This design was run with a modified .lib file in place of the original IHP SG13G2 PDK's. Gate delays, capacitances and power were changed (see the excerpt below), so these are not the results of the original IHP SG13G2. The PDK's .lef, .gds and wire RC files are unchanged.

<file path="src/rtl/bus_reg_slave.sv">
// Bus-slave responder: strobed read/write requests answered with a one-cycle
// active-low ready after WAIT_CYCLES wait states, backed by an 8x32 register file.
module bus_reg_slave #(
  parameter int unsigned WAIT_CYCLES = 0,
  parameter logic [31:0] ID_VALUE    = 32'h0000_0000
) (
  input  logic         clk,
  input  logic         reset,
  input  logic         cs_,
  input  logic         as_,
  input  logic         rw,
  input  logic [2:0]   addr,
  input  logic [31:0]  wr_data,
  output logic [31:0]  rd_data,
  output logic         rdy_,
  input  logic         hw_we,
  input  logic [2:0]   hw_addr,
  input  logic [31:0]  hw_data,
  output logic [255:0] regs_out
);

  typedef enum logic [1:0] {S_IDLE, S_WAIT, S_RESP} state_t;

  localparam bit         NO_WAIT  = (WAIT_CYCLES == 0);
  localparam logic [3:0] CNT_LOAD = (WAIT_CYCLES > 0) ? 4'(WAIT_CYCLES - 1) : 4'd0;

  state_t            state_q, state_d;
  logic [3:0]        cnt_q, cnt_d;
  logic [2:0]        addr_q;
  logic              rw_q;
  logic [31:0]       wdata_q;
  logic [7:1][31:0]  regs_q;
  logic [7:0][31:0]  reg_view;
  logic [31:0]       rd_data_q;
  logic              rdy_q;

  logic              accept;
  logic              enter_resp;
  logic [2:0]        cmt_addr;
  logic              cmt_rw;
  logic [31:0]       cmt_data;
  logic              bus_wr;

  assign accept = !cs_ && !as_ && (state_q != S_WAIT);

  always_comb begin
    state_d    = state_q;
    cnt_d      = cnt_q;
    enter_resp = 1'b0;
    unique case (state_q)
      S_IDLE, S_RESP: begin
        if (accept) begin
          if (NO_WAIT) begin
            state_d    = S_RESP;
            enter_resp = 1'b1;
          end else begin
            state_d = S_WAIT;
            cnt_d   = CNT_LOAD;
          end
        end else begin
          state_d = S_IDLE;
        end
      end
      S_WAIT: begin
        if (cnt_q != 4'd0) begin
          cnt_d = cnt_q - 4'd1;
        end else begin
          state_d    = S_RESP;
          enter_resp = 1'b1;
        end
      end
      default: state_d = S_IDLE;
    endcase
  end

  always_ff @(posedge clk or negedge reset) begin
    if (!reset) begin
      state_q <= S_IDLE;
      cnt_q   <= 4'd0;
    end else begin
      state_q <= state_d;
      cnt_q   <= cnt_d;
    end
  end

  always_ff @(posedge clk or negedge reset) begin
    if (!reset) begin
      addr_q  <= 3'd0;
      rw_q    <= 1'b0;
      wdata_q <= 32'd0;
    end else if (accept) begin
      addr_q  <= addr;
      rw_q    <= rw;
      wdata_q <= wr_data;
    end
  end

  // With no wait states the commit edge is the acceptance edge, so use the live request.
  assign cmt_addr = NO_WAIT ? addr    : addr_q;
  assign cmt_rw   = NO_WAIT ? rw      : rw_q;
  assign cmt_data = NO_WAIT ? wr_data : wdata_q;
  assign bus_wr   = enter_resp && !cmt_rw;

  // Bus commit takes priority over a hardware write to the same register.
  always_ff @(posedge clk or negedge reset) begin
    if (!reset) begin
      regs_q <= '0;
    end else begin
      for (int i = 1; i < 8; i++) begin
        if (bus_wr && cmt_addr == 3'(i)) begin
          regs_q[i] <= cmt_data;
        end else if (hw_we && hw_addr == 3'(i)) begin
          regs_q[i] <= hw_data;
        end
      end
    end
  end

  genvar gi;
  generate
    for (gi = 0; gi < 8; gi++) begin : g_view
      if (gi == 0) begin : g_id
        assign reg_view[gi] = ID_VALUE;
      end else begin : g_reg
        assign reg_view[gi] = regs_q[gi];
      end
    end
  endgenerate

  always_ff @(posedge clk or negedge reset) begin
    if (!reset) begin
      rdy_q     <= 1'b1;
      rd_data_q <= 32'd0;
    end else begin
      rdy_q     <= !enter_resp;
      rd_data_q <= (enter_resp && cmt_rw) ? reg_view[cmt_addr] : 32'd0;
    end
  end

  assign rdy_     = rdy_q;
  assign rd_data  = rd_data_q;
  assign regs_out = reg_view;

endmodule

</file>
<file path="config.mk">
export PLATFORM = ihp-sg13g2
export DESIGN_NAME = bus_reg_slave
export DESIGN_NICKNAME = d
export VERILOG_FILES = /design/src/rtl/bus_reg_slave.sv
export SDC_FILE = /design/constraint.sdc
export NUM_CORES = 1
export LEC_CHECK = 0
export ABC_AREA = 1
export BUFFER_PORTS_ARGS = -buffer_cell sg13g2_buf_1
export CAP_MARGIN = 10
export CELL_PAD_IN_SITES_DETAIL_PLACEMENT = 1
export CELL_PAD_IN_SITES_GLOBAL_PLACEMENT = 1
export CORE_ASPECT_RATIO = 0.6
export CORE_UTILIZATION = 46
export CTS_CLUSTER_SIZE = 8
export DETAILED_ROUTE_END_ITERATION = 8
export HOLD_SLACK_MARGIN = 0.1
export LIB_FILES = /design/modified/sg13g2_stdcell_typ_1p20V_25C.lib
export PLACE_DENSITY = 0.95
export SLEW_MARGIN = 5
export SYNTH_ARGS = -nofsm -noshare
export SYNTH_HDL_FRONTEND = slang
export SYNTH_SLANG_ARGS = --single-unit
</file>
<file path="constraint.sdc">
create_clock -name clk -period 3.7 [get_ports clk]
set_input_delay 0.74 -clock clk [delete_from_list [all_inputs] [get_ports clk]]
set_output_delay 0.74 -clock clk [all_outputs]
set_load 0.1 [all_outputs]
</file>
<file path="ihp-sg13g2_excerpts/config.mk">
# Some lines of ihp-sg13g2/config.mk
# The design's config.mk overrides what is set with ?=.
export DONT_USE_CELLS += \
sg13g2_lgcp_1 \
sg13g2_sighold \
sg13g2_slgcp_1 \
sg13g2_dfrbp_2
export IO_PLACER_V ?= Metal2
export IO_PLACER_H ?= Metal3
export MIN_ROUTING_LAYER    ?= Metal2
export MAX_ROUTING_LAYER    ?= Metal5
</file>
<file path="ihp-sg13g2_excerpts/tech.lef">
# Some lines of ihp-sg13g2/lef/sg13g2_tech.lef
LAYER Metal1
  TYPE ROUTING ;
  DIRECTION HORIZONTAL ;
  PITCH 0.42 ;
  WIDTH 0.16 ;
END Metal1
LAYER Metal2
  TYPE ROUTING ;
  DIRECTION VERTICAL ;
  PITCH 0.48 ;
  WIDTH 0.20 ;
END Metal2
LAYER Metal3
  TYPE ROUTING ;
  DIRECTION HORIZONTAL ;
  PITCH 0.42 ;
  WIDTH 0.20 ;
END Metal3
LAYER Metal4
  TYPE ROUTING ;
  DIRECTION VERTICAL ;
  PITCH 0.48 ;
  WIDTH 0.20 ;
END Metal4
LAYER Metal5
  TYPE ROUTING ;
  DIRECTION HORIZONTAL ;
  PITCH 0.42 ;
  WIDTH 0.20 ;
END Metal5
# Some lines of ihp-sg13g2/lef/sg13g2_stdcell.lef
SITE CoreSite
  CLASS CORE ;
  SIZE 0.48 BY 3.78 ;
END CoreSite
</file>
<file path="ihp-sg13g2_excerpts/setRC.tcl">
# Some lines of ihp-sg13g2/setRC.tcl
# kohm/um and pF/um, for estimates until the routed wires are extracted.
set_layer_rc -layer Metal2 -resistance 2.53519E-03 -capacitance 1.69121E-04
set_layer_rc -layer Metal3 -resistance 1.54329E-03 -capacitance 1.82832E-04
set_layer_rc -layer Metal4 -resistance 6.31424E-04 -capacitance 1.66454E-04
set_layer_rc -layer Metal5 -resistance 6.84051E-04 -capacitance 8.57431E-05
set_wire_rc -signal -resistance 2.07259E-03 -capacitance 1.73072E-04
set_wire_rc -clock -resistance 2.48603E-03 -capacitance 1.44812E-04
</file>
<file path="ihp-sg13g2_excerpts/modified/cells.lib">
/* Modified .lib (not the original IHP SG13G2 values) */
/* An excerpt, not the whole library; the values are the modified ones that the flow read. Cells:
   for some kinds of gate, the type with the most total area after synthesis (run 1). Some cells of
   the worst setup path after synthesis (run 1) are included. Some of that path's arcs have their
   delay table, with only the index points near the path's slews and loads. The other tables are
   samples, cut to their first index points. Everything else is left out. */
/* /design/modified/sg13g2_stdcell_typ_1p20V_25C.lib (modified) */
library (sg13g2_stdcell_typ_1p20V_25C) {
  delay_model : table_lookup;
  capacitive_load_unit (1,pf);
  leakage_power_unit : "1pW";
  time_unit : "1ns";
  voltage_unit : "1V";
  nom_voltage : 1.2;
  power_lut_template (POWER_7x7ds1) {
    variable_1 : input_transition_time;
    variable_2 : total_output_net_capacitance;
  }
  lu_table_template (TIMING_DELAY_7x7ds1) {
    variable_1 : input_net_transition;
    variable_2 : total_output_net_capacitance;
  }
  power_lut_template (passive_POWER_7x1ds1) {
    variable_1 : input_transition_time;
  }
  cell (sg13g2_a21oi_1) {
    area : 9.072;
    cell_leakage_power : 106.464;
    pin (Y) {
      direction : "output";
      function : "!((A1*A2)+B1)";
      timing () {
        related_pin : "A2";
        timing_sense : negative_unate;
        timing_type : combinational;
        cell_fall (TIMING_DELAY_7x7ds1) {
          index_1 ("0.0186, 0.0966, 0.174");
          index_2 ("0.001, 0.0234");
          values ( \
            "0.048099, 0.152067", \
            "0.0797777, 0.193141", \
            "0.100601, 0.228715" \
          );
        }
      }
      internal_power () {
        related_pin : "B1";
        rise_power (POWER_7x7ds1) {
          index_1 ("0.0186, 0.0966, 0.174");
          index_2 ("0.001, 0.0234");
          values ( \
            "0.00394656, 0.00473398", \
            "0.00384195, 0.00429602", \
            "0.00411295, 0.0041613" \
          );
        }
      }
    }
    pin (A1) {
      direction : "input";
      capacitance : 0.00316462;
      rise_capacitance : 0.00313522;
      fall_capacitance : 0.00319402;
    }
    pin (A2) {
      direction : "input";
      capacitance : 0.00320196;
      rise_capacitance : 0.00325061;
      fall_capacitance : 0.00315332;
    }
    pin (B1) {
      direction : "input";
      capacitance : 0.0030222;
      rise_capacitance : 0.00309624;
      fall_capacitance : 0.00294818;
    }
  }
  cell (sg13g2_and2_1) {
    area : 9.072;
    cell_leakage_power : 140.362;
    pin (X) {
      direction : "output";
      function : "(A*B)";
      timing () {
        related_pin : "A";
        timing_sense : positive_unate;
        timing_type : combinational;
        cell_rise (TIMING_DELAY_7x7ds1) {
          index_1 ("0.0186, 0.0966");
          index_2 ("0.001, 0.0234, 0.039");
          values ( \
            "0.106076, 0.216131, 0.286056", \
            "0.15758, 0.269192, 0.338995" \
          );
        }
      }
    }
    pin (A) {
      direction : "input";
      capacitance : 0.00264426;
      rise_capacitance : 0.00264614;
      fall_capacitance : 0.00264237;
    }
    pin (B) {
      direction : "input";
      capacitance : 0.00263756;
      rise_capacitance : 0.00269308;
      fall_capacitance : 0.00258205;
    }
  }
  cell (sg13g2_buf_1) {
    area : 7.2576;
    cell_leakage_power : 173.198;
    pin (X) {
      direction : "output";
      function : "A";
    }
    pin (A) {
      direction : "input";
      capacitance : 0.00192388;
      rise_capacitance : 0.00194882;
      fall_capacitance : 0.00189894;
    }
  }
  cell (sg13g2_buf_4) {
    area : 14.5152;
    pin (X) {
      direction : "output";
      function : "A";
      timing () {
        related_pin : "A";
        timing_sense : positive_unate;
        timing_type : combinational;
        cell_fall (TIMING_DELAY_7x7ds1) {
          index_1 ("0.0186, 0.0966, 0.174");
          index_2 ("0.001, 0.0936");
          values ( \
            "0.0886713, 0.179837", \
            "0.14178, 0.234378", \
            "0.176825, 0.272386" \
          );
        }
      }
    }
    pin (A) {
      direction : "input";
      capacitance : 0.00314683;
      rise_capacitance : 0.00328032;
      fall_capacitance : 0.00301334;
    }
  }
  cell (sg13g2_buf_8) {
    area : 23.5872;
    pin (X) {
      direction : "output";
      function : "A";
      timing () {
        related_pin : "A";
        timing_sense : positive_unate;
        timing_type : combinational;
        cell_rise (TIMING_DELAY_7x7ds1) {
          index_1 ("0.174, 0.3294");
          index_2 ("0.001, 0.1872");
          values ( \
            "0.167952, 0.275844", \
            "0.218458, 0.332688" \
          );
        }
      }
    }
    pin (A) {
      direction : "input";
      capacitance : 0.00728091;
      rise_capacitance : 0.00740252;
      fall_capacitance : 0.00715931;
    }
  }
  cell (sg13g2_dfrbpq_1) {
    area : 48.9888;
    cell_leakage_power : 536.042;
    pin (Q) {
      direction : "output";
      function : "IQ";
      timing () {
        related_pin : "CLK";
        timing_sense : non_unate;
        timing_type : rising_edge;
        cell_rise (TIMING_DELAY_7x7ds1) {
          index_1 ("0.0186, 0.0966");
          index_2 ("0.001, 0.0234, 0.039");
          values ( \
            "0.201642, 0.285807, 0.341685", \
            "0.250109, 0.335016, 0.391043" \
          );
        }
      }
    }
    pin (CLK) {
      direction : "input";
      capacitance : 0.00243732;
      rise_capacitance : 0.00261303;
      fall_capacitance : 0.00223232;
      internal_power () {
        rise_power (passive_POWER_7x1ds1) {
          index_1 ("0.0186, 0.0966");
          values ( \
            "0.0187796, 0.0181228" \
          );
        }
      }
    }
    pin (D) {
      direction : "input";
      capacitance : 0.00124927;
      rise_capacitance : 0.00124039;
      fall_capacitance : 0.00125815;
    }
    pin (RESET_B) {
      direction : "input";
      capacitance : 0.00447626;
      rise_capacitance : 0.004485;
      fall_capacitance : 0.00446897;
    }
    ff (IQ,IQN) {
      clear : "RESET_B'";
      clocked_on : "CLK";
      next_state : "D";
    }
  }
  cell (sg13g2_inv_1) {
    area : 5.4432;
    cell_leakage_power : 76.2339;
    pin (Y) {
      direction : "output";
      function : "!(A)";
      timing () {
        related_pin : "A";
        timing_sense : negative_unate;
        timing_type : combinational;
        cell_rise (TIMING_DELAY_7x7ds1) {
          index_1 ("0.0186, 0.0966, 0.174");
          index_2 ("0.001, 0.0234");
          values ( \
            "0.0292019, 0.120554", \
            "0.0565634, 0.180878", \
            "0.0702322, 0.228663" \
          );
        }
      }
    }
    pin (A) {
      direction : "input";
      capacitance : 0.00329757;
      rise_capacitance : 0.00335708;
      fall_capacitance : 0.00323807;
    }
  }
  cell (sg13g2_nand2_1) {
    area : 7.2576;
    cell_leakage_power : 119.431;
    pin (Y) {
      direction : "output";
      function : "!(A*B)";
      timing () {
        related_pin : "A";
        timing_sense : negative_unate;
        timing_type : combinational;
        cell_rise (TIMING_DELAY_7x7ds1) {
          index_1 ("0.0186, 0.0966");
          index_2 ("0.001, 0.0234, 0.039");
          values ( \
            "0.0397565, 0.152006, 0.227668", \
            "0.0764848, 0.226648, 0.305009" \
          );
        }
      }
      internal_power () {
        related_pin : "B";
        rise_power (POWER_7x7ds1) {
          index_1 ("0.0186, 0.0966");
          index_2 ("0.001, 0.0234, 0.039");
          values ( \
            "0.00299231, 0.00321864, 0.00318078", \
            "0.0027583, 0.00300982, 0.00301779" \
          );
        }
      }
    }
    pin (A) {
      direction : "input";
      capacitance : 0.00285707;
      rise_capacitance : 0.00289836;
      fall_capacitance : 0.00281578;
    }
    pin (B) {
      direction : "input";
      capacitance : 0.00294834;
      rise_capacitance : 0.00306507;
      fall_capacitance : 0.0028316;
    }
  }
  cell (sg13g2_nor2_1) {
    area : 7.2576;
    pin (Y) {
      direction : "output";
      function : "!(A+B)";
      timing () {
        related_pin : "A";
        timing_sense : negative_unate;
        timing_type : combinational;
        cell_rise (TIMING_DELAY_7x7ds1) {
          index_1 ("0.0186, 0.0966");
          index_2 ("0.001, 0.0234, 0.039");
          values ( \
            "0.0809594, 0.33373, 0.507003", \
            "0.126628, 0.393797, 0.567654" \
          );
        }
      }
    }
    pin (A) {
      direction : "input";
      capacitance : 0.0035576;
      rise_capacitance : 0.00352425;
      fall_capacitance : 0.00359094;
    }
    pin (B) {
      direction : "input";
      capacitance : 0.0034153;
      rise_capacitance : 0.00350154;
      fall_capacitance : 0.00332905;
    }
  }
  cell (sg13g2_nor2_2) {
    area : 10.8864;
    cell_leakage_power : 268.695;
    pin (Y) {
      direction : "output";
      function : "!(A+B)";
    }
    pin (A) {
      direction : "input";
      capacitance : 0.00678988;
      rise_capacitance : 0.00673639;
      fall_capacitance : 0.00684338;
    }
    pin (B) {
      direction : "input";
      capacitance : 0.00655705;
      rise_capacitance : 0.00672881;
      fall_capacitance : 0.00638529;
    }
  }
  cell (sg13g2_nor2b_2) {
    area : 12.7008;
    pin (Y) {
      direction : "output";
      function : "!(A+!B_N)";
      timing () {
        related_pin : "B_N";
        timing_sense : positive_unate;
        timing_type : combinational;
        cell_rise (TIMING_DELAY_7x7ds1) {
          index_1 ("0.174, 0.3294");
          index_2 ("0.001, 0.0468");
          values ( \
            "0.273732, 0.53686", \
            "0.345269, 0.611484" \
          );
        }
      }
    }
    pin (A) {
      direction : "input";
      capacitance : 0.00663583;
      rise_capacitance : 0.00681874;
      fall_capacitance : 0.00645294;
    }
    pin (B_N) {
      direction : "input";
      capacitance : 0.00313615;
      rise_capacitance : 0.00318827;
      fall_capacitance : 0.00308403;
    }
  }
  cell (sg13g2_tielo) {
    area : 7.2576;
    cell_leakage_power : 95.4492;
    pin (L_LO) {
      direction : "output";
      function : "0";
    }
  }
}
</file>
Results with the modified .lib:
Word-level counts from Yosys, hierarchy flattened
Index checks and enable logic that the tools add are counted.

operators by class
  bitwise logic cells = 0
  equality and inequality tests = 18
  shift operators = 0
  divide/modulo/power cells = 0
  order comparisons = 1
  reduce and logical (&&, ||, !) cells = 33
  $mul = 0
  add/subtract/negate cells = 1
  muxes and demuxes = 23

operators by type and width
  kind                 number
  $mux 32              16
  $bmux 32 s3          1
  $eq 3x3->1 const B   8
  $logic_and 1x1->1    18
  $reduce_bool 2->1    7
  $eq 3x2->1 const B   4
  $eq 3x1->1 const B   2
  $logic_not 1->1      4
  $lt 3x4->1 const B   1
  $mux 2               2
  $pmux 2 s2           1
  $reduce_bool 4->1    1
  $sub 4x1->4 const B  1
  $eq 2x1->1 const B   1
  $eq 2x2->1 const B   1
  $logic_not 2->1      1
  $mux 1               2
  $ne 2x1->1 const B   1
  $ne 2x2->1 const B   1
  $pmux 1 s2           1
  $reduce_and 2->1     1
  $reduce_or 2->1      1

word-level totals
  RAM bits = 0
  flip-flop bits (word level) = 263
  memories kept = 0
  memory bits (read-only) = 0
  latch bits = 0

Longest topological paths before layout
Gate-level depths: netlist (run 1).

  depth after elaboration = 8
  gate-level depth with buffers = 10
  mapped depth without buffers = 6

Least setup slack after synthesis (run 1)
No wires, ideal clock.

  path kind = input to register
  start = input addr[1]
  end = register regs_q (netlist bit regs_out[129])
  cell stages on the path = 6
  path slack = 1.659 ns
  buffers on the path = 2
  data required time = 3.525 ns
  arrival = 1.867 ns
  cell sequence = buf_4 nor2_1 nor2b_2 buf_8 a21oi_1 nand2_1

on the way
  word-level cells in the longest chain between the ends = 3
  elaborated cells on any way between the ends = 4
  those cells by class = eq/ne (1); mux (1); reduce/logical (2)

ends and longest elaborated chain
  what                                          line  text
  start, declared                               12    input logic [2:0] addr,
  $eq 3x3->1 *                                  110   if (bus_wr && cmt_addr == 3'(i)) begin
  $logic_and 1x1->1 *                           110
  $mux 32 or $reduce_bool 2->1 (tied branches)  --
  end signal, assigned by index                 111   regs_q[i] <= cmt_data;
  end signal, assigned by index                 113   regs_q[i] <= hw_data;
  end, declared                                 32    logic [7:1][31:0] regs_q;

Every way passes the cells marked *; elsewhere a longest branch is shown, timed or not.
A chain may end at the register's enable or synchronous reset.

Worst setup path after layout (run 1)
  start = input cs_
  end = register regs_q (netlist bit regs_out[224])

on the way
  word-level cells in the longest chain between the ends = 8
  elaborated cells on any way between the ends = 9
  those cells by class = mux (3); reduce/logical (6)

ends and longest elaborated chain
  what                                          line  text
  start, declared                               9     input logic cs_,
  $logic_not 1->1 *                             44    assign accept = !cs_ && !as_ && (state_q != S_WAIT);
  $logic_and 1x1->1 * (2 in series)             44
  $mux 1 *                                      52    if (accept) begin
  $pmux 1 s2 *                                  50    unique case (state_q)
  $logic_and 1x1->1 *                           102   assign bus_wr = enter_resp && !cmt_rw;
  $logic_and 1x1->1 *                           110
  $mux 32 or $reduce_bool 2->1 (tied branches)  --

Marked as above.

The excerpt's cells in the synthesized netlist (run 1)
instances and area
  library cell      number  total area (um2)
  dfrbpq_1          257     12590.1
  a21oi_1           512     4644.9
  nand2_1           483     3505.4
  buf_1             131     950.7
  buf_8             36      849.1
  buf_4             9       130.6
  nor2_2            9       98.0
  and2_1            7       63.5
  inv_1             8       43.5
  nor2_1            4       29.0
  nor2b_2           1       12.7
  tielo             1       7.3
  other types (10)  429     4335.8
  all cells         1887    27260.7

Worst setup path after synthesis (run 1), arc by arc
No wires, ideal clock.

start of the path
  path kind = input to register
  input arrival = 0.7400 ns

arcs
  library cell  pins      transitions   input transition (ns)  output load (pF)  arc delay (ns)
  buf_4         A to X    fall to fall  0.0000                 0.0213            0.0959
  nor2_1        A to Y    fall to rise  0.0434                 0.0119            0.2211
  nor2b_2       B_N to Y  rise to rise  0.2252                 0.0287            0.4571
  buf_8         A to X    rise to rise  0.2674                 0.0325            0.2172
  a21oi_1       A2 to Y   rise to fall  0.0577                 0.0028            0.0728
  nand2_1       A to Y    fall to rise  0.0640                 0.0012            0.0626

end of the path
  arrival = 1.8667 ns
  data required time = 3.5254 ns
  path slack = 1.6587 ns

Results with the modified .lib:
==> results of run 1 <==
-- cell type report --
| type | count | area (um2) |
|---|---|---|
| Timing Repair Buffer | 669 | 4900 |
| Tie cell | 32 | 232 |
| Sequential cell | 257 | 12600 |
| Inverter | 13 | 90.7 |
| Fill cell | 4143 | 26200 |
| Multi-Input combinational cell | 1348 | 11800 |
| Clock buffer | 51 | 2280 |
-- routing by layer --
layer	up-vias	global-route usage (%)
Metal5	-	0.227
Metal4	56	1.20
Metal3	1093	26.6
Metal2	8371	38.0
Metal1	7590	-
-- worst max-delay path: stages --
cell,delay [ns]
buf_1,0.09
nor2_2,0.32
nand3_1,0.51
inv_4,0.19
buf_1,0.29
buf_1,0.35
buf_1,0.36
a21oi_1,0.13
a21oi_1,0.16
nand2_1,0.20
-- cells by family after synthesis --
logic type,count (synthesis),share of synthesized area [%]
AO/OA/AOI/OAI,647,23.1
AND/OR/NAND/NOR,701,20.2
flip-flops,257,46.2
other,1,0.0266
buffers and inverters,281,10.5
-- cells in the mapped netlist --
cell,number
a22oi_1,65
tielo,1
buf_1,131
buf_2,92
a21oi_1,512
buf_8,36
nand3_1,194
nor2_1,4
nand2_2,2
nor2b_1,1
dfrbpq_1,257
nor2b_2,1
nand2_1,483
buf_4,9
inv_1,8
a21o_1,32
a221oi_1,31
and2_1,7
nor2_2,9
inv_4,3
inv_2,2
a21oi_2,7
-- through the flow --
| stage | setup slack, ns | power [mW] | instance area, um2 | cells |
|---|---|---|---|---|
| floorplan | 1.66 | 10.2 | 27500 | 1918 |
| global placement | 0.482 | 10.8 | 29600 | 2319 |
| detailed placement | 0.231 | 10.9 | 29600 | 2319 |
| CTS | 0.678 | 13.9 | 31900 | 2370 |
| global route | 0.478 | 14.2 | 31900 | 2370 |
| finish | 0.532 | 13.9 | 31900 | 2370 |
-- worst paths after layout --
check                                                from                         to  slack, ns  depth (start not counted)
worst max-delay path                                  cs_  regs_out[224]$_DFFE_PN0P_       0.53                         10
worst min-delay path            regs_out[227]$_DFFE_PN0P_       rd_data[3]$_DFF_PN0_       0.46                          2
worst max register to register   regs_out[61]$_DFFE_PN0P_      rd_data[29]$_DFF_PN0_       2.79                          3
worst min register to register  regs_out[227]$_DFFE_PN0P_       rd_data[3]$_DFF_PN0_       0.46                          2
max in group asynchronous                           reset  regs_out[185]$_DFFE_PN0P_       1.62                          5
min in group asynchronous                           reset  regs_out[167]$_DFFE_PN0P_       0.99                          2
-- sequential cells by signal, summed over array words and instances, names as in the netlist --
register and cells:
rdy_ 1, regs_out 224, rd_data 32
-- power groups by stage --
stage / clock network (mW) / registers, mW / logic, mW
final: 3.07 / 7.83 / 3.03
after global routing: 3.17 / 7.86 / 3.15
after CTS: 3.05 / 7.82 / 3.03
after detailed placement: 0 / 7.87 / 3.01
after global placement: 0 / 7.86 / 2.95
after floorplan: 0 / 9.51 / 0.690
==> run metrics, run 1 <==
status completed; Switching Fraction 26.5%; Via density 7.22; GR Overflow Total 0; Flop pwr share 56.2%; via count 17100; Clock Tree Buf Depth 3; LEAKAGE 2390 nW; fin util 54.9%; clk sinks 257; # hold bufs at CTS 0; CTS tree done; post-synth top area cell dfrbpq_1; antenna viol nets, final 0; DRT Wirelength 100000 um; fin crit period 3.17 ns; row count 49; Yosys top cell area share 46.2%; Reg clk slew, reported paths 0.04 ns; type of the worst min-delay path reg2reg; post-CTS setup buffer count 0; CP required 3.89 ns; Max-Cap Viols 0; antenna cell count 0; Internal a little over 10 mW; first-pass GRT wire length around 150000 um; Metal3 Routed Length 45900 um; sequential area share after synthesis 46.2%; Syn Std Cell Area between 20000 and 30000 um2; CTS Buf Count between 40 and 50; relative slew slack 69.5%; CTS H-tree depth 3; Worst-Margin Slew 0.765 ns; Yosys cell types 22; syn avg cell area 14.4 um2; Clk Latency, worst-skew pair slightly below 0.4 ns; Crit Path Max Fanout 8; # IOs about 370; VDD IR-drop max 9.25 mV; Max Clock Freq 316 MHz; vias in the first global route ~17000; post_cts resized 0; Comb power frac 21.8%; nets@finish 2439; wl on Metal2 between 40000 and 50000 um; die area about 78000 um2; die extent in x between 300 and 400 um; CP startpoint kind primary input; count of final setup violators 0; Final GP Congestion 0.576; most common cell after layout, fill and taps aside buf_1; commonest cells after routing, fill and taps aside buf_1 (642), a21oi_1 (512), nand2_1 (483); tapcell count 0; Area Growth Syn to Fin 17.0%; final hold slack 0.464 ns; Tot GR Track Use 16.2%; Syn Inst Count 1887; die height ~220 um; largest net degree at the start of global routing 9; initial DRC count 1570; Post-route DRC 0; CP endpoint kind flip-flop; max layer used Metal5; Psw 3.70 mW; Fin. Hold Viols 0; number of synthesized register bits 257; Ys Warns 1; RSZ-0062 raised after global routing no; initial antenna violation count 0; Final Cycle Share between 80% and 90%; wire per inst 42.3 um; class of the most critical setup path in2reg; Metal4 routed WL 7580 um; IO Port Bufs 332; core area 58100 um2; total negative slack 0 ns; drt pass-1 iters 5; Area contributors post-synth dfrbpq_1 (46%), a21oi_1 (17%), nand2_1 (13%); Worst Skew 0.00929 ns; Final Max Tran Viols 0; root buffer cell buf_16; Clk pwr share a little over a fifth; share of cells above drive strength 1 under 10%; DP HPWL 76600 um; initial core utilization between 40% and 50%; CP arrival about 3.4 ns; PD cells ~440 nW/um2; max-fanout violation count 0
No activity file was read; power rests on OpenSTA's default activity.
==> run 2, diff against run 1 <==
Settings changed: PLACE_DENSITY 0.95 to 0.94.
Results with the modified .lib:
==> run 2 against run 1 <==
Non-clock buffer count down 8. Final area down 0.16%. Combinational power about the same. Register-to-register slack worse by 0.02 ns. Clock power about the same. Largest power group unchanged. Highest routed layer unchanged.
==> run metrics, run 2 (synthesis gave the netlist of run 1 again) <==
Psw 3.69 mW; Tot GR Track Use 16.2%; Area Growth Syn to Fin 16.8%; VDD IR-drop max 6.96 mV; final worst setup slack 0.668 ns; final hold slack 0.459 ns; Reg clk slew, reported paths 0.04 ns; Clk pwr share 22.1%; Final Cycle Share just over 80%; Post-route DRC 0; row count just under 50; status completed; nets@finish 2431; Crit Path Max Fanout 8; initial antenna violation count 0; fin util ~55%; Final GP Congestion 0.585; Place WS 0.342 ns; Clock Tree Buf Depth 3; Metal4 routed WL 7720 um; wire per inst 42.3 um; power after layout 13.9 mW; most common cell after layout, fill and taps aside buf_1; type of the worst min-delay path reg2reg; GR Overflow Total 0; total negative slack 0 ns; Switching Fraction 26.5%; class of the most critical setup path in2reg; initial core utilization 46.9%; CTS Buf Count 42; clk sinks ~260; Largest register FFs 224; share of cells above drive strength 1 4.49%; IO Port Bufs 332; core area 58100 um2; via count approximately 17000; Area after DPL between 20000 and 30000 um2; CP required 3.92 ns; Metal3 Routed Length 46800 um; Fin. Hold Viols 0; Final Max Tran Viols 0; Flop pwr share 56.2%; DP HPWL 76400 um; fin crit period around 3.0 ns; RSZ-0062 raised after global routing no; Internal between 10 and 15 mW; Worst-Margin Slew ~0.86 ns; Max Clock Freq approximately 330 MHz; die area 78100 um2; Clk Latency, worst-skew pair 0.40 ns; fin area 31900 um2; # hold bufs at CTS 0; CP endpoint kind flip-flop; # IOs 365; post_cts resized 0; die extent in x 349 um; Post-Place Cells 2311; CP arrival 3.25 ns; DRT Wirelength 99900 um; tapcell count 0; wl on Metal2 45000 um; die height 224 um; Worst Skew 0.0118 ns; post-CTS setup buffer count 0; root buffer cell buf_16; commonest cells after routing, fill and taps aside buf_1 (630), a21oi_1 (512), nand2_1 (483); antenna viol nets, final 0; vias in the first global route 17100; PD cells approximately 440 nW/um2; Comb power frac around 22%; initial DRC count 1514; count of final setup violators 0; antenna cell count 0; Via density 7.25; max-fanout violation count 0; relative slew slack 65.8%; LEAKAGE 2410 nW; first-pass GRT wire length approximately 150000 um; CP startpoint kind primary input; CTS tree done; CTS H-tree depth 3; largest net degree at the start of global routing 9; Max-Cap Viols 0; fin cells 2362; drt pass-1 iters 5
-- run 2: cell count changes in the layout (fill, tap and decap cells not counted) --
cell / previous run / this run
buf_1: 642 / 630
buf_2: 28 / 32
-- run 2: path summary, 6_finish.rpt --
| path | startpoint | endpoint | slack (ns) | cells after the start |
|---|---|---|---|---|
| min in group asynchronous | reset | regs_out[104]$_DFFE_PN0P_ | 0.66 | 1 |
| max in group asynchronous | reset | regs_out[119]$_DFFE_PN0P_ | 1.63 | 4 |
| worst min-delay path | regs_out[250]$_DFFE_PN0P_ | rd_data[26]$_DFF_PN0_ | 0.46 | 2 |
| worst max register to register | regs_out[43]$_DFFE_PN0P_ | rd_data[11]$_DFF_PN0_ | 2.77 | 3 |
| worst max-delay path | hw_addr[1] | regs_out[201]$_DFFE_PN0P_ | 0.67 | 9 |
| worst min register to register | regs_out[250]$_DFFE_PN0P_ | rd_data[26]$_DFF_PN0_ | 0.46 | 2 |
-- run 2: power by group through the flow --
stage / combinational [mW] / clock (mW) / sequential [mW]
after detailed placement: 3.01 / 0 / 7.88
final: 3.03 / 3.08 / 7.82
after CTS: 3.03 / 3.05 / 7.82
after global routing: 3.14 / 3.16 / 7.86
after global placement: 2.95 / 0 / 7.86
after floorplan: 0.690 / 0 / 9.51
-- run 2: cell type report --
type,count,area (um2)
tie,32,232
fill,4120,26300
multi-input combinational,1348,11800
sequential,257,12600
clock buffer,51,2280
timing repair buffer,661,4850
inverter,13,90.7
-- run 2: layer usage --
layer | part of all wire, % | up-vias | global-route usage (%)
Metal1 | - | 7589 | -
Metal2 | 45 | 8386 | 37.3
Metal3 | 47 | 1109 | 27.2
Metal4 | 7.7 | 41 | 1.10
Metal5 | 0.41 | - | 0.0830
-- run 2: critical path, stage by stage --
cell and delay [ns]:
buf_1 0.15, inv_1 0.08, nor2_1 0.69, and2_1 0.37
a21oi_2 0.17, buf_2 0.33, buf_1 0.36, nand2_1 0.20
nand2_1 0.16
==> run 3, diff against run 2 <==
Settings changed: CORE_UTILIZATION 46 to 39, PLACE_DENSITY 0.94 to 0.85.
Clock period 3.7 ns to 2.6 ns, I/O delays scaled along.
Results with the modified .lib:
==> run 3 against run 2 <==
Final area grew 1.2%. Die area up 16%. Register-to-register slack worse by 1.1 ns. Sequential cell count unchanged. Critical path depth decreased by 2. Clock skew fell by 0.0034 ns. Final cell count up 1.7%. Sequential power increased by 42%. Sequential share of layout area decreased by 0.46 points. Critical endpoint is now regs_out[236]$_DFFE_PN0P_. Largest cell class unchanged.
==> run metrics, run 3 (synthesis gave the netlist of run 1 again) <==
Worst-Margin Slew 0.723 ns; share of cells above drive strength 1 6.16%; Worst Skew around 0.0084 ns; CP required 2.83 ns; initial DRC count 1306; Crit Path Max Fanout 8; Switching Fraction 26.2%; root buffer cell buf_16; CP endpoint kind flip-flop; # hold bufs at CTS 0; Place WS -0.0572 ns; largest net degree at the start of global routing 9; CTS tree done; power after layout 19.8 mW; die height roughly 240 um; final hold slack approximately 0.45 ns; Area Growth Syn to Fin 18.2%; class of the most critical setup path in2reg; Area after DPL 30000 um2; die area 90200 um2; Tot GR Track Use 13.6%; Final Cycle Share between 90% and 100%; first-pass GRT wire length between 100000 and 150000 um; Via density 6.88; CTS Buf Count 42; wire per inst 40.0 um; fin crit period between 2 and 2.5 ns; Fin. Hold Viols 0; antenna cell count 0; final worst setup slack around 0.25 ns; # IOs approximately 370; most common cell after layout, fill and taps aside buf_1; CTS H-tree depth 3; Worst Hold End rd_data[14]$_DFF_PN0_; FF-to-FF End rd_data[28]$_DFF_PN0_; Post-route DRC 0; VDD IR-drop max 8.66 mV; R2R setup slack 1.68 ns; Final Max Tran Viols 0; Largest register FFs 224; antenna viol nets, final 0; hold path depth 2; fin area 32200 um2; fin util 47.2%; Clock Tree Buf Depth 3; clk sinks 257; Psw 5.19 mW; core area between 60000 and 70000 um2; Bufs and invs on worst path 2; Flop pwr share roughly 56%; Hold Crit Start regs_out[238]$_DFFE_PN0P_; CP most frequent cell nand2_1; Largest stage delay, worst path 0.64 ns; max-fanout violation count 0; Max Clock Freq 425 MHz; Clk Latency, worst-skew pair 0.40 ns; post_cts resized 0; Max-Cap Viols 0; R2R cell count 3; row count 53; Largest delay share family, worst path simple AND/OR/NAND/NOR gates; relative slew slack 71.2%; Clk pwr share 22.1%; initial antenna violation count 0; CP startpoint kind primary input; Comb power frac 21.7%; initial core utilization between 30% and 40%; DRT Wirelength 96100 um; CP arrival 2.58 ns; status completed; PD cells 614 nW/um2; via count around 17000; nets@finish 2472; FF-to-FF Start regs_out[60]$_DFFE_PN0P_; post-CTS setup buffer count 0; Reg clk slew, reported paths 0.04 ns; commonest cells after routing, fill and taps aside buf_1 (629), a21oi_1 (512), nand2_1 (483); Crit-path slowest cell nor2_2; Internal 14.6 mW; crit-path cells buf_1, nand2_1, nor2_2, a21oi_2, buf_1, nand2_1, nand2_1; Final GP Congestion 0.544; LEAKAGE roughly 3400 nW; count of final setup violators 0; die extent in x 376 um; drt pass-1 iters 5; vias in the first global route about 17000; tapcell count 0; GR Overflow Total 0; RSZ-0062 raised after global routing no; DP HPWL 76100 um; type of the worst min-delay path reg2reg; IO Port Bufs 332
-- run 3: changes by cell type in the layout (fill, tap and decap cells not counted) --
cell / before / now
buf_2: 32 / 74
buf_1: 630 / 629
-- run 3: tightest hold or removal path: stages (launching register included) --
cell and delay [ns]:
dfrbpq_1 0.25, a22oi_1 0.09, a21oi_1 0.07
-- run 3: how the worst max path moves through the flow --
stage	startpoint	to	slack, ns	cells past startpoint
4_1_cts	hw_addr[2]	regs_out[236]$_DFFE_PN0P_	0.38	7
3_5_place_dp	hw_addr[2]	regs_out[236]$_DFFE_PN0P_	-0.06	7
5_1_grt	hw_addr[2]	regs_out[236]$_DFFE_PN0P_	0.16	7
2_1_floorplan	addr[1]	regs_out[129]$_DFFE_PN0P_	0.78	6
6_report	hw_addr[2]	regs_out[236]$_DFFE_PN0P_	0.25	7
3_3_place_gp	cs_	regs_out[113]$_DFFE_PN0P_	0.004	9
-- run 3: power groups by stage --
stage	combinational [mW]	clock (mW)	sequential [mW]
finish	4.30	4.37	11.1
global route	4.47	4.51	11.2
CTS	4.31	4.36	11.1
detailed placement	4.29	0	11.2
global placement	4.22	0	11.2
floorplan	0.982	0	13.5
-- run 3: stage by stage --
step | TNS (ns) | instances
floorplan | 0 | 1918
global placement | 0 | 2352
detailed placement | -0.264 | 2352
CTS | 0 | 2403
global route | 0 | 2403
finish | 0 | 2403
-- run 3: final cells by class --
| cell class | count | area [um2] |
|---|---|---|
| tie | 32 | 232 |
| inverter | 13 | 90.7 |
| fill | 4946 | 36000 |
| multi-input combinational | 1348 | 11800 |
| sequential | 257 | 12600 |
| clock buffer | 51 | 2280 |
| timing repair buffer | 702 | 5230 |
-- run 3: layer usage --
layer / GRT usage [%] / wire length, um / up-vias
Metal1: - / - / 7685
Metal2: 32.8 / 47400 / 8158
Metal3: 22.2 / 44300 / 669
Metal4: 0.282 / 4290 / 17
Metal5: 0 / 76 / -
